`config.mk`:
```
export PLATFORM = asap7
export DESIGN_NAME = wb_write_arbiter
export DESIGN_NICKNAME = d
export VERILOG_FILES = /design/src/rtl/wb_arb_pkg.sv /design/src/rtl/md_result_queue.sv /design/src/rtl/wb_write_arbiter.sv
export SDC_FILE = /design/constraint.sdc
export NUM_CORES = 1
export LEC_CHECK = 0
export BUFFER_PORTS_ARGS = -buffer_cell BUFx3_ASAP7_75t_R
export CORE_UTILIZATION = 45
export CORNER = BC
export CTS_BUF_LIST = BUFx4_ASAP7_75t_R BUFx8_ASAP7_75t_R BUFx16f_ASAP7_75t_R
export DETAILED_ROUTE_END_ITERATION = 7
export PLACE_DENSITY = 0.68
export SLEW_MARGIN = 5
export SYNTH_ARGS = -nofsm -noshare
export SYNTH_HDL_FRONTEND = slang
export SYNTH_SLANG_ARGS = --single-unit
```
`constraint.sdc`:
```
# times in ps, capacitances in fF
create_clock -name Clock -period 190 [get_ports Clock]
set_input_delay 19 -clock Clock [delete_from_list [all_inputs] [get_ports Clock]]
set_output_delay 19 -clock Clock [all_outputs]
set_load 2 [all_outputs]
```
`src/rtl/wb_arb_pkg.sv`:
```
// wb_arb_pkg: shared widths and the MD result queue entry for the WB write arbiter
package wb_arb_pkg;
    localparam int RWIDTH = 5;
    localparam int WORD = 32;
    localparam int DEPTH = 4;
    localparam int CW = $clog2(DEPTH + 1);
    typedef struct packed {
        logic valid;
        logic [RWIDTH-1:0] wreg;
        logic [WORD-1:0] data;
    } md_entry_t;
endpackage

```
`src/rtl/md_result_queue.sv`:
```
// md_result_queue: FIFO of MD results with per-entry kill by destination register
module md_result_queue
    import wb_arb_pkg::*;
(
    input  logic              Clock,
    input  logic              Reset,
    input  logic              push,
    input  logic [RWIDTH-1:0] push_reg,
    input  logic [WORD-1:0]   push_data,
    input  logic              pop,
    input  logic              kill,
    input  logic [RWIDTH-1:0] kill_reg,
    output md_entry_t         head,
    output logic [CW-1:0]     count
);
    localparam int PW = $clog2(DEPTH);
    md_entry_t mem [DEPTH];
    logic [PW-1:0] hd, tl;
    assign head = mem[hd];
    // the push follows the kill so a same-cycle result survives as the younger write
    always_ff @(posedge Clock) begin
        if (Reset) begin
            hd <= '0;
            tl <= '0;
            count <= '0;
            for (int i = 0; i < DEPTH; i++) mem[i].valid <= 1'b0;
        end else begin
            for (int i = 0; i < DEPTH; i++)
                if (kill && mem[i].wreg == kill_reg) mem[i].valid <= 1'b0;
            if (push) begin
                mem[tl] <= '{valid: 1'b1, wreg: push_reg, data: push_data};
                tl <= tl + PW'(1);
            end
            if (pop) hd <= hd + PW'(1);
            count <= count + CW'(push) - CW'(pop);
        end
    end
endmodule

```
`src/rtl/wb_write_arbiter.sv`:
```
// wb_write_arbiter: shares the register-file write port between the WB stage and queued MD results
module wb_write_arbiter
    import wb_arb_pkg::*;
#(
    parameter int STARVE_LIMIT = 8
) (
    input  logic              Clock,
    input  logic              Reset,
    input  logic              WB_RegWrite,
    input  logic [RWIDTH-1:0] WB_Write_reg,
    input  logic [WORD-1:0]   WB_Write_data,
    input  logic              MD_Valid,
    input  logic [RWIDTH-1:0] MD_Write_reg,
    input  logic [WORD-1:0]   MD_Write_data,
    output logic              MD_Ready,
    output logic              RF_RegWrite,
    output logic [RWIDTH-1:0] RF_Write_reg,
    output logic [WORD-1:0]   RF_Write_data,
    output logic              Pipe_Stall
);
    localparam int SW = $clog2(STARVE_LIMIT + 1);
    md_entry_t head;
    logic [CW-1:0] count;
    logic [SW-1:0] starve;
    logic wb_req, empty, accept, head_wr, bypass, md_nz, bypass_wr, push, pop;
    assign wb_req = WB_RegWrite & (WB_Write_reg != '0) & ~Pipe_Stall;
    assign empty = count == '0;
    assign MD_Ready = ~Reset & (count < CW'(DEPTH));
    assign accept = MD_Valid & MD_Ready;
    assign md_nz = MD_Write_reg != '0;
    assign head_wr = ~empty & head.valid & ~wb_req;
    assign bypass = empty & ~wb_req & accept;
    assign bypass_wr = bypass & md_nz;
    assign push = accept & md_nz & ~bypass;
    // killed heads leave every cycle, even when WB owns the port
    assign pop = ~empty & (head_wr | ~head.valid);
    assign RF_RegWrite = ~Reset & (wb_req | head_wr | bypass_wr);
    assign RF_Write_reg = head_wr ? head.wreg : bypass_wr ? MD_Write_reg : WB_Write_reg;
    assign RF_Write_data = head_wr ? head.data : bypass_wr ? MD_Write_data : WB_Write_data;
    md_result_queue u_queue (
        .Clock    (Clock),
        .Reset    (Reset),
        .push     (push),
        .push_reg (MD_Write_reg),
        .push_data(MD_Write_data),
        .pop      (pop),
        .kill     (wb_req),
        .kill_reg (WB_Write_reg),
        .head     (head),
        .count    (count)
    );
    // a stall cycle blocks wb_req, so stalls can never come back to back
    always_ff @(posedge Clock) begin
        if (Reset) begin
            starve <= '0;
            Pipe_Stall <= 1'b0;
        end else begin
            Pipe_Stall <= 1'b0;
            if (empty || head_wr) starve <= '0;
            else if (wb_req) begin
                if (starve == SW'(STARVE_LIMIT - 1)) begin
                    starve <= '0;
                    Pipe_Stall <= 1'b1;
                end else starve <= starve + SW'(1);
            end
        end
    end
endmodule

```
; ---- Word-level counts from Yosys, hierarchy flattened
; Memory sizes are Yosys's and may differ from the RTL's. A register that Yosys moved wholly into a read port is not among the register bits.
; Cells that the tools add are included.
[op_classes]
addsub = 5
order_cmp = 1
eq_ne = 5
n_mux = 29
bitwise_logic = 26
reduce_logical = 10
[op_table]
columns = op, n
row1 = 2-to-1 mux 32 bit, 2
row2 = 2-to-1 mux 1 bit, 22
row3 = equality test 5 bit, 4
row4 = bitwise AND 1 bit, 13
row5 = 2-to-1 mux 5 bit, 2
row6 = nonzero test 5 bit, 2
row7 = OR 1 bit, 7
row8 = NOT 1 bit, 6
row9 = adder 2 x 1 -> 2 bit (second input constant), 2
row10 = adder 4 x 1 -> 4 bit (second input constant), 1
row11 = equality test 4 x 3 -> 1 bit (second input constant), 1
row12 = logical AND 1 bit, 4
row13 = 2-to-1 mux 2 bit, 2
row14 = 2-to-1 mux 4 bit, 1
row15 = adder 3 x 1 -> 3 bit, 1
row16 = zero test 3 bit, 1
row17 = less-than comparator 3 bit (second input constant), 1
row18 = OR reduction 3 bit, 1
row19 = subtractor 3 x 1 -> 3 bit, 1
row20 = OR reduction 2 bit, 1
row21 = logical OR 1 bit, 1
[word_totals]
ff_bits = 12
ram_bits = 152
input_bits = 78
out_inout_bits = 40
wordCells = 82
mem_count = 1
[memory_table]
columns = memory, depth, word_bits, read_ports, rd_clocked_by_memory_dff, wr, line
row1 = u_queue.mem, 4, 38, 5, 1, 5, md_result_queue.sv:17  ; md_entry_t mem [DEPTH];

; ---- Logic depth before layout (Yosys ltp)
; Gate-level depths: netlist (run 1).
[logic_depth]
word_depth = 11
depth_mapped = 9
depth_no_buf = 8

; ---- Modules after synthesis
; Synthesis (run 1) repeated with hierarchy kept, for this count alone.
[unflattened]
cells_unflattened = 1115
area_unflattened_um2 = 134.632
[modules_own_cells]
columns = mod, n_inst, cells_each, area_each_um2, seq_area_each_um2
row1 = md_result_queue, 1, 856, 107.950, 46.948
row2 = wb_write_arbiter, 1, 259, 26.681, 1.458

; ---- Least setup slack after synthesis (run 1)
; OpenSTA, ideal clock, no wires.
[synth_path]
path_kind = in2reg
from = in WB_Write_reg[4]
to = reg u_queue.count[1]
setup_ps = 15.0
arrival_time_ps = 194.7
required_time_ps = 175.0
path_slack_ps = -19.7
stages = 7
n_path_buf = 0
path_cell_list = OR5x2 -> AND2x2 -> OA211x2 -> AO21x1 -> NAND2x1 -> FAx1 -> AND2x2
[synth_between]
elab_chain_cells = 10
word_cells_on_any_way = 13
cone_classes = add/sub (2) / bitwise (10) / reduce/logical (1)
[synth_rtl]
columns = element, line
row1 = "start, declared", wb_write_arbiter.sv:10  ; input logic [RWIDTH-1:0] WB_Write_reg,
row2 = nonzero test 5 bit (*), wb_write_arbiter.sv:26  ; assign wb_req = WB_RegWrite & (WB_Write_reg != '0) & ~Pipe_Stall;
row3 = bitwise AND 1 bit (*) (2 in a row), wb_write_arbiter.sv:26
row4 = NOT 1 bit (no line) (*), --
row5 = bitwise AND 1 bit (2 in a row), wb_write_arbiter.sv:32  ; assign bypass = empty & ~wb_req & accept;
row6 = NOT 1 bit, wb_write_arbiter.sv:34  ; assign push = accept & md_nz & ~bypass;
row7 = bitwise AND 1 bit, wb_write_arbiter.sv:34
row8 = adder 3 x 1 -> 3 bit, md_result_queue.sv:35  ; count <= count + CW'(push) - CW'(pop);
row9 = subtractor 3 x 1 -> 3 bit (*), md_result_queue.sv:35
row10 = "end signal, assigned", md_result_queue.sv:35
row11 = "end, declared", md_result_queue.sv:14  ; output logic [CW-1:0] count
; Every way passes the cells marked *; elsewhere a longest branch is shown, timed or not.
; A chain may end at the register's enable or synchronous reset.

==> impl_metrics.csv, run 1 <==
group,metric,value,unit
sta,worst_pin_slew,80.55,ps
power,p_comb_share,43.2,%
worst_hold_path,hold_class,"input port to register",
cts,cts_max_level,4,
floorplan,coreArea,282.0,sq um
power,ir_worst_vdd,14200,uV
place,dpl.hpwl,1.789,mm
cells_and_area,antennaDiodeCount,0,
power,pwr-share-seq,35.5,%
route,totalWireLength,3.056,mm
route,wl_m2,1.219,mm
critical_path,arrival,287,ps
synthesis,seq_area_frac_synth,37.61,%
grt,grt_overflow,0,
cts,cts-buffers-inserted,17,
synthesis,netlist-cell-type-count,33,
grt,grt_max_degree,38,
route,ant_nets,0,
floorplan,die_area,357.7,sq um
cells_and_area,nets,1423,
place,post_dp_cell_area,145.7,sq um
sta,max_slew_margin,74.83,%
power,power.density,44640,nW/um^2
synthesis,synth-seq-cells,166,
route,vias_per_cell,6.900,
cells_and_area,multi_input_area,72.05,sq um
outcome,status,"finished, violations left",
sta,finalSetupViolCount,194,
power,p_sw_share,31.53,%
cells_and_area,utilization,61.51,%
floorplan,io-pin-count,118,
job,cap_violations,0,
sta,rsz0062_at_grt,"yes",
synthesis,syn_area,128.7,sq um
cells_and_area,drive_gt1_share,56.82,%
floorplan,dieWidth,18.91,um
floorplan,rows,62,
sta,period_minus_slack,305.9,ps
critical_path,end_kind,"primary output",
power,leakagePower,125.6,nW
power,internal_power,5.303,mW
synthesis,ys.flop_type,"DFFHQNx1",
critical_path,cp-start-kind,"register",
synthesis,syn_avg_cell_area,0.1258,sq um
power,p_sw,2.442,mW
cts,clk_pin_slew,12,ps
cells_and_area,fillers,1392,
critical_path,timing.reg2reg.setup_slack,-44,ps
sta,fin_skew,5.863,ps
synthesis,synth_cells,1023,
floorplan,die_h,18.91,um
cts,cts_tree,"built",
route,dr_total_vias,10219,
route,post_drt_wl_per_cell,2.063,um
power,clockPowerShare,21.3,%
cells_and_area,stdcell_area,173.5,sq um
cts,insertion_delay,79,ps
cells_and_area,area_growth,34.79,%
grt,grt_pass1_wl,4.793,mm
route,drt_iter0_drc,253,
grt,track_usage,10.41,%
sta,finalWorstSetupSlack,-115.9,ps
cts,cts.sinks,166,
cts,cts.path.max_buffers,2,
synthesis,yosys_warnings,1,
grt,first_global_vias,9576,
route,wl_m3,1.525,mm
route,first_pass_iters,4,
critical_path,worstPathRequired,171,ps
power,power,7.745,mW
cts,cts_root_buf,"BUFx4",
place,gp_congestion,0.5462,
outcome,violations,"negative setup slack",
synthesis,synth-async-reset-ratio,0,%
cells_and_area,seqCellArea,48.43,sq um
sta,holdWs,4.147,ps
route,m4_wirelength,235,um
place,port_buffers,117,
critical_path,path_class,"register to primary output",
route,drc_errors,0,
sta,slew_violations,0,
synthesis,synth_nets,1102,
sta,hold_viol_final,0,
floorplan,start_util,45.64,%
critical_path,critPathMaxFanout,9,
sta,max_clock_freq,3.269,GHz
sta,fin_crit_sh,161.0,%
## metrics by stage
step,worst slack (ps),cells,setup TNS [ps]
detailed placement,-30.40,1254,-4799
global route,-122.0,1481,-10022
floorplan,-13.16,1023,-974.6
finish,-115.9,1481,-9349
global placement,-31.19,1254,-4799
CTS,-112.4,1476,-8055
## power by group through the flow
stage	sequential [mW]	clock (mW)	combinational, mW
after detailed placement	2.80	0	3.09
final	2.75	1.65	3.34
after CTS	2.75	1.66	3.30
after floorplan	2.76	0	2.66
after global placement	2.79	0	3.07
after global routing	2.78	1.70	3.48
## placed cells by master, fill, tap and decap left out, types with 3 or more instances in the layout
cell type  synthesis  layout
BUFx4              0       4
AND2x2            11       9
AO21x2           121     121
NOR2x2             0      70
BUFx6f            15      36
OR4x1              6       6
DFFHQNx1         166     165
AND3x1            44      44
INVx1             88      88
BUFx16f            0      21
BUFx12f            8      19
BUFx3             12     165
NAND2x1           80      79
INVx6              0       3
INVx5              0       3
NOR2x1           153      83
BUFx2             37     149
OA21x2            40      40
XNOR2x2           22      22
BUFx4f             8       6
BUFx8              0       3
OA211x2           80      80
OR3x1              6       5
AO21x1           107     107
AND4x2             3       4
## state kept, by name, indices dropped and copies added (netlist names), named ones only
register	flops
u_queue.tl	2
starve	4
Pipe_Stall	1
u_queue.mem	152
u_queue.hd	2
u_queue.count	3
## cell usage after synthesis (all sizes together), types with 2 or more instances
cell type  count  area [sq um]
AND4           4        0.4520
OR4            6        0.6124
DFFHQN       166         48.41
AND2          11        0.9623
XNOR2         22         3.528
AO21         228         21.71
OR5            2        0.2479
NAND3          2        0.3208
OAI21          2        0.2333
NAND2         81         7.144
NOR2         153         13.38
OR3            6        0.5249
BUF           80         8.967
INV           88         3.849
AND3          45         3.951
OA21          40         4.082
OA211         80         9.331
## routing by layer
metal | up-vias | track usage [%] | share of wire [%]
M7 | - | 0 | 0
M6 | 0 | 0 | 0
M5 | 0 | 2.555 | 2.5
M4 | 84 | 1.933 | 7.7
M3 | 518 | 22.09 | 50
M2 | 5542 | 23.85 | 40
M1 | 4075 | - | -
## cell type report
cell class	instances	area share (%)
repair buffers	382	21.87
clock buffers	22	3.689
flip-flops and latches	166	27.92
clock inverters	10	0.6891
well taps	124	2.084
inverters	88	2.219
multi-input cells	689	41.53
## kinds of logic (layout without fill, tap and decap cells)
logic type / Yosys count / after routing / synth area share [%]
AOI/OAI and AO/OA: 354 / 354 / 27.90
xor gates and xnor gates: 22 / 22 / 2.741
adders and majority gates: 2 / 2 / 0.2605
buffers and inverters: 168 / 502 / 9.957
DFF: 166 / 166 / 37.61
and+or+nand+nor: 311 / 311 / 21.53
## worst max-delay path: stages, from the launching register on
cell	delay (ps)
DFFHQNx3	56
NAND2x1	11
OA211x2	24
BUFx3	15
NOR2x2	7
OR3x2	35
BUFx4f	22
AO21x2	21
BUFx3	14
## worst paths after layout
check                             to  depth (start not counted)        startpoint
setup / recovery   RF_Write_data[30]                          8          register
hold / removal     u_queue.mem[3][6]                          6  MD_Write_data[6]
setup reg to reg  u_queue.mem[2][10]                          9  u_queue.count[2]
hold reg to reg           Pipe_Stall                          1         starve[3]
## repair_timing
item / 4_1_cts / 5_1_grt
setup buffers: 21 / 4
endpoints found under the setup margin: 196 / 196
resized for setup: 69 / 19
hold endpoints to repair: 161 / 1
cloned: 23 / 3
pin swaps: 10 / 25
hold buffers: 148 / 1
No activity file was read; power rests on OpenSTA's default activity.
==> inputs of run 2 (changes only) <==
- CELL_PAD_IN_SITES_DETAIL_PLACEMENT: unset -> 1
- CELL_PAD_IN_SITES_GLOBAL_PLACEMENT: unset -> 1
- CORE_UTILIZATION: 45 -> 42
- PLACE_DENSITY: 0.68 -> unset
- PLACE_DENSITY_LB_ADDON: unset -> 0.1
==> run 2 against run 1 <==
  * The flow still finishes with violations (negative setup slack)
  * Sequential share of layout area down 0.80 points
  * Cell count grew 2.0%
  * Wire length increased by 11%
  * Power rose by 3.6%
  * Largest power group unchanged
  * Highest routed layer unchanged
==> impl_metrics.csv, run 2 (synthesized netlist as in run 1, its figures left out) <==
group,metric,value,unit
cells_and_area,utilization,59.27,%
power,pwr-share-seq,34.7,%
cells_and_area,largest_reg_flops,152,
critical_path,reg2reg_to,"u_queue.mem[2][22]",
critical_path,arrival,282,ps
critical_path,timing.reg2reg.setup_slack,-70,ps
cells_and_area,largest_register,"u_queue.mem",
grt,first_global_vias,10316,
outcome,violations,"negative setup slack",
grt,track_usage,10.92,%
grt,grt_overflow,0,
critical_path,crit_chain,"NAND2x1 -> OA211x2 -> NOR2x1 -> OR3x2 -> BUFx6f -> AO21x2 -> BUFx3",
critical_path,max_stage_delay,56,ps
place,place_ws,-34.02,ps
power,p_sw,2.517,mW
sta,holdWs,4.171,ps
cells_and_area,reg_top3,"u_queue.mem (152), starve (4), u_queue.count (3)",
grt,grt_pass1_wl,5.289,mm
route,post_drt_wl_per_cell,2.252,um
route,dr_total_vias,10390,
sta,rsz0062_at_grt,"yes",
sta,max_slew_margin,74.47,%
worst_hold_path,hold_class,"input port to register",
cts,cts.path.max_buffers,2,
critical_path,path_class,"register to primary output",
power,power.density,44900,nW/um^2
route,ant_nets,0,
sta,worst_pin_slew,81.70,ps
route,vias_per_cell,6.881,
place,port_buffers,117,
power,p_sw_share,31.38,%
power,p_comb_share,43.4,%
power,leakagePower,132.0,nW
sta,fin_crit_sh,158.3,%
sta,hold_viol_final,0,
critical_path,slowest_stage,"DFFHQNx3",
floorplan,die_area,380.4,sq um
route,totalWireLength,3.400,mm
grt,grt_max_degree,38,
cells_and_area,nets,1448,
floorplan,io-pin-count,118,
job,cap_violations,0,
floorplan,coreArea,301.4,sq um
worst_hold_path,min_to,"u_queue.mem[3][5]",
critical_path,ff2ff_path_depth,11,
worst_hold_path,hp-start,"MD_Write_data[5]",
cells_and_area,final_cell_mix,"BUFx3, DFFHQNx1, BUFx2",
cts,cts_root_buf,"BUFx4",
route,drc_errors,0,
floorplan,dieWidth,19.51,um
critical_path,cp_top_family,"simple AND/OR/NAND/NOR gates",
critical_path,cp_num_cells,7,
critical_path,worstPathRequired,171,ps
sta,max_clock_freq,3.325,GHz
cells_and_area,fillers,2165,
outcome,status,"finished, violations left",
place,dpl.hpwl,2.036,mm
critical_path,crit_buf_inv,2,
cts,insertion_delay,80,ps
worst_hold_path,hold_depth,6,
route,first_pass_iters,6,
cells_and_area,stdcell_area,178.6,sq um
cts,cts_max_level,4,
sta,finalSetupViolCount,196,
critical_path,critPathMaxFanout,10,
power,clockPowerShare,21.9,%
floorplan,rows,64,
cells_and_area,mostFrequentLayoutCell,"BUFx3",
power,internal_power,5.503,mW
cells_and_area,drive_gt1_share,59.48,%
place,gp_congestion,0.5308,
sta,period_minus_slack,300.7,ps
floorplan,die_h,19.51,um
critical_path,reg2reg_from,"u_queue.count[2]",
cts,cts_tree,"built",
power,ir_worst_vdd,14370,uV
sta,fin_skew,6.801,ps
route,drt_iter0_drc,191,
cells_and_area,area_growth,38.80,%
place,post_dp_cell_area,148.1,sq um
cts,clk_pin_slew,12,ps
critical_path,cp-start-kind,"register",
critical_path,end_kind,"primary output",
cts,cts-buffers-inserted,17,
sta,slew_violations,0,
sta,finalWorstSetupSlack,-110.7,ps
cts,cts.sinks,166,
cells_and_area,antennaDiodeCount,0,
floorplan,start_util,42.70,%
power,power,8.021,mW
## run 2: cell count changes in the layout (fill, tap and decap cells not counted), sizes merged
cell / previous run / this run
INV: 97 / 94
CKINVDC: 1 / 2
AND3: 45 / 46
AND4: 4 / 5
BUF: 404 / 429
## run 2: power by group through the flow
| stage | Clock, mW | Sequential [mW] | Combinational [mW] |
|---|---|---|---|
| after global placement | 0 | 2.80 | 3.13 |
| after floorplan | 0 | 2.76 | 2.66 |
| after detailed placement | 0 | 2.81 | 3.15 |
| final | 1.76 | 2.78 | 3.48 |
| after global routing | 1.81 | 2.82 | 3.63 |
| after CTS | 1.77 | 2.79 | 3.45 |
## run 2: per-layer routing
metal	vias to the layer above	global-route usage, %	wire length (um)
M1	4129	-	-
M2	5748	24.76	1387
M3	431	23.44	1713
M4	82	1.879	217
M5	0	2.613	82
M6	0	0	0
M7	-	0	0
## run 2: worst min-delay path, stage by stage
cell	delay [ps]
BUFx2	11
BUFx2	12
BUFx2	12
BUFx3	12
BUFx2	15
AO21x1	15
## run 2: per-stage QoR
stage | cells | TNS (ps)
CTS | 1508 | -12369
floorplan | 1023 | -974.6
finish | 1510 | -12781
detailed placement | 1282 | -4161
global placement | 1282 | -3953
global route | 1510 | -14023
## run 2: worst max path at each step
stage                     slack (ps)                 to            start
after CTS                       -113    RF_Write_reg[2]         register
after detailed placement         -34  RF_Write_data[12]  WB_Write_reg[0]
final                           -111  RF_Write_data[28]         register
after global placement           -35  RF_Write_data[12]  WB_Write_reg[0]
after global routing            -121  RF_Write_data[28]         register
after floorplan                  -13   u_queue.count[1]  WB_Write_reg[3]
## run 2: repair_timing
item | in CTS | in global routing
pin swaps | 25 | 10
hold buffers | 149 | 0
cloned | 25 | 1
gates resized for setup | 133 | 19
endpoints found under the hold margin | 162 | 0
setup buffers | 20 | 5
endpoints found under the setup margin | 194 | 197
## run 2: layout make-up
cell class	count	area, sq um	share of cell area [%]
clock buffer	24	7.115	3.983
inverter	88	3.849	2.155
clock inverter	8	1.166	0.6529
multi-input combinational	691	73.96	41.40
tap	128	3.732	2.089
sequential	166	48.45	27.12
timing repair buffer	405	40.37	22.60
==> inputs of run 3 (changes only) <==
- SYNTH_HIERARCHICAL: unset -> 1
- SYNTH_MINIMUM_KEEP_SIZE: unset -> 0
==> run 3 against run 2 <==
  * The flow still finishes with violations (negative setup slack)
  * Synthesized cell count increased by 9.0%
  * Clock skew decreased by 0.86 ps
  * Sequential power decreased by 9.4%
  * Non-clock buffer count decreased by 14
  * Area after synthesis increased by 4.6%
  * Worst setup slack got worse by 30 ps
  * First-iteration DRC count increased by 12%
  * Combinational power decreased by 6.3%
==> impl_metrics.csv, run 3 <==
group,metric,value,unit
outcome,status,"finished, violations left",
outcome,violations,"negative setup slack",
sta,max_clock_freq,3.021,GHz
sta,fin_skew,5.944,ps
route,drt_iter0_drc,214,
synthesis,ys.flop_type,"DFFHQNx1",
route,totalWireLength,3.800,mm
floorplan,die_h,19.90,um
critical_path,max_stage_delay,56,ps
route,post_drt_wl_per_cell,2.410,um
critical_path,end_kind,"primary output",
cells_and_area,seqCellArea,48.43,sq um
sta,fin_crit_sh,174.2,%
power,ir_worst_vdd,13390,uV
cells_and_area,utilization,58.38,%
synthesis,ys_top_cells_by_count,"AO21x1, NOR2x1, DFFHQNx1",
cts,cts-buffers-inserted,17,
route,vias_per_cell,7.070,
sta,max_slew_margin,53.78,%
synthesis,yosys_warnings,33,
sta,slew_violations,0,
critical_path,critPathMaxFanout,60,
route,drc_errors,0,
route,first_pass_iters,4,
cells_and_area,reg_top3,"u_queue/mem (152), starve (4), u_queue/count (3)",
cts,cts_tree,"built",
floorplan,rows,66,
cells_and_area,mostFrequentLayoutCell,"AO21x1",
synthesis,synth_nets,1194,
grt,track_usage,11.87,%
cts,cts.sinks,166,
cells_and_area,largest_reg_flops,152,
place,place_ws,-76.33,ps
critical_path,path_class,"register to primary output",
floorplan,start_util,42.27,%
cts,cts_root_buf,"BUFx4",
synthesis,synth_cells,1115,
sta,hold_viol_final,0,
synthesis,yosysTopAreaCellShare,35.95,%
grt,grt_overflow,0,
sta,rsz0062_at_grt,"yes",
grt,first_global_vias,10879,
power,power,7.372,mW
cells_and_area,antennaDiodeCount,0,
synthesis,syn_avg_cell_area,0.1207,sq um
synthesis,synth-async-reset-ratio,0,%
synthesis,seq_area_frac_synth,35.95,%
sta,worst_pin_slew,147.9,ps
critical_path,arrival,312,ps
place,port_buffers,117,
floorplan,io-pin-count,118,
synthesis,synth_top_area_cell,"DFFHQNx1",
power,power.density,39640,nW/um^2
sta,finalSetupViolCount,200,
synthesis,netlist-cell-type-count,35,
sta,setup_tns,-12317,ps
place,post_dp_cell_area,153.8,sq um
synthesis,synth-seq-cells,166,
critical_path,cp-start-kind,"register",
critical_path,worstPathRequired,171,ps
cells_and_area,fillers,2275,
critical_path,crit_chain,"BUFx4 -> OA211x2 -> AO21x1 -> OA22x2 -> BUFx3",
grt,grt_max_degree,61,
cells_and_area,stdcell_area,186.0,sq um
cells_and_area,drive_gt1_share,50.87,%
power,leakagePower,134.0,nW
cts,insertion_delay,80,ps
cts,clk_pin_slew,13,ps
cells_and_area,multi_input_area,80.58,sq um
synthesis,synth.area.top_cells,"DFFHQNx1, AO21x1, NOR2x1",
cts,cts.path.max_buffers,2,
worst_hold_path,hold_class,"input port to register",
job,cap_violations,0,
cells_and_area,final_cell_mix,"AO21x1, DFFHQNx1, BUFx3",
route,dr_total_vias,11149,
cts,cts_max_level,4,
cells_and_area,area_growth,38.12,%
grt,grt_pass1_wl,5.792,mm
sta,holdWs,4.334,ps
floorplan,dieWidth,19.90,um
cells_and_area,nets,1511,
place,dpl.hpwl,2.154,mm
cells_and_area,largest_register,"u_queue/mem",
synthesis,synth_most_common_cell,"AO21x1",
synthesis,syn_area,134.6,sq um
critical_path,slowest_stage,"DFFHQNx3",
floorplan,coreArea,318.5,sq um
sta,finalWorstSetupSlack,-141.1,ps
place,gp_congestion,0.5302,
route,ant_nets,0,
cells_and_area,fin_cells,1577,
place,dp_cells,1355,
floorplan,die_area,396.1,sq um
sta,period_minus_slack,331.1,ps
==> run 3: cell count changes after synthesis, sizes merged, moves of 36 or more <==
| cell | delta |
|---|---|
| INV | +43 |
| AO21 | +41 |
| NAND2 | -41 |
| NOR2 | +41 |
| OA211 | -41 |
| AND3 | -39 |
| OA21 | -38 |
| OA22 | +37 |
| AOI21 | +36 |
==> run 3: cell families after synthesis <==
| kind of cell | count (synthesis) | share of synthesized area, % |
|---|---|---|
| simple gates | 312 | 21.38 |
| buf+inv | 224 | 10.61 |
| compound gates | 390 | 29.28 |
| flops | 166 | 35.95 |
| fa+ha+maj | 1 | 0.1516 |
| xor+xnor | 22 | 2.621 |
==> run 3: final timing paths <==
path,from,endpoint,slack [ps],depth (start not counted)
max reg2reg,register,u_queue/count[2],-80,11
min,MD_Write_data[3],u_queue/mem[2][3],4,6
min reg2reg,starve[3],starve[3],42,2
max,register,RF_Write_data[16],-141,5
==> run 3: final cells by class <==
type                       instances  area share [%]
timing repair buffer             391           21.67
inverter                         131           3.128
clock buffer                      21           3.309
multi-input combinational        725           43.34
clock inverter                    11          0.4391
sequential                       166           26.05
tap                              132           2.070
==> run 3: repair_timing <==
action                                 4_1_cts  5_1_grt
endpoints found under the hold margin      162        0
cloned                                      28        0
pin swaps                                    8        9
hold buffers                               151        0
setup endpoints to repair                  198      198
setup buffers                               11        4
resized for setup                          109       84
==> run 3: metal layers <==
metal	up-vias	track usage (%)	wire (um)
M7	-	0	0
M6	0	0	0
M5	0	2.115	78
M4	70	2.366	234
M3	447	25.34	1924
M2	6250	27.45	1561
M1	4382	-	-
==> run 3: critical path, delay by kind of cell, from the launching register on <==
kind                   cells  cell delay (ps)
buffers and inverters      2               58
flip-flops                 1               56
AO/OA/AOI/OAI              3               83
==> run 3: report_power, final <==
group / leakage (nW) / total [mW] / switching [mW] / internal [mW]
clock network: 6.73 / 1.59 / 0.611 / 0.981
registers: 23.3 / 2.52 / 0.465 / 2.06
logic: 104 / 3.26 / 1.31 / 1.95
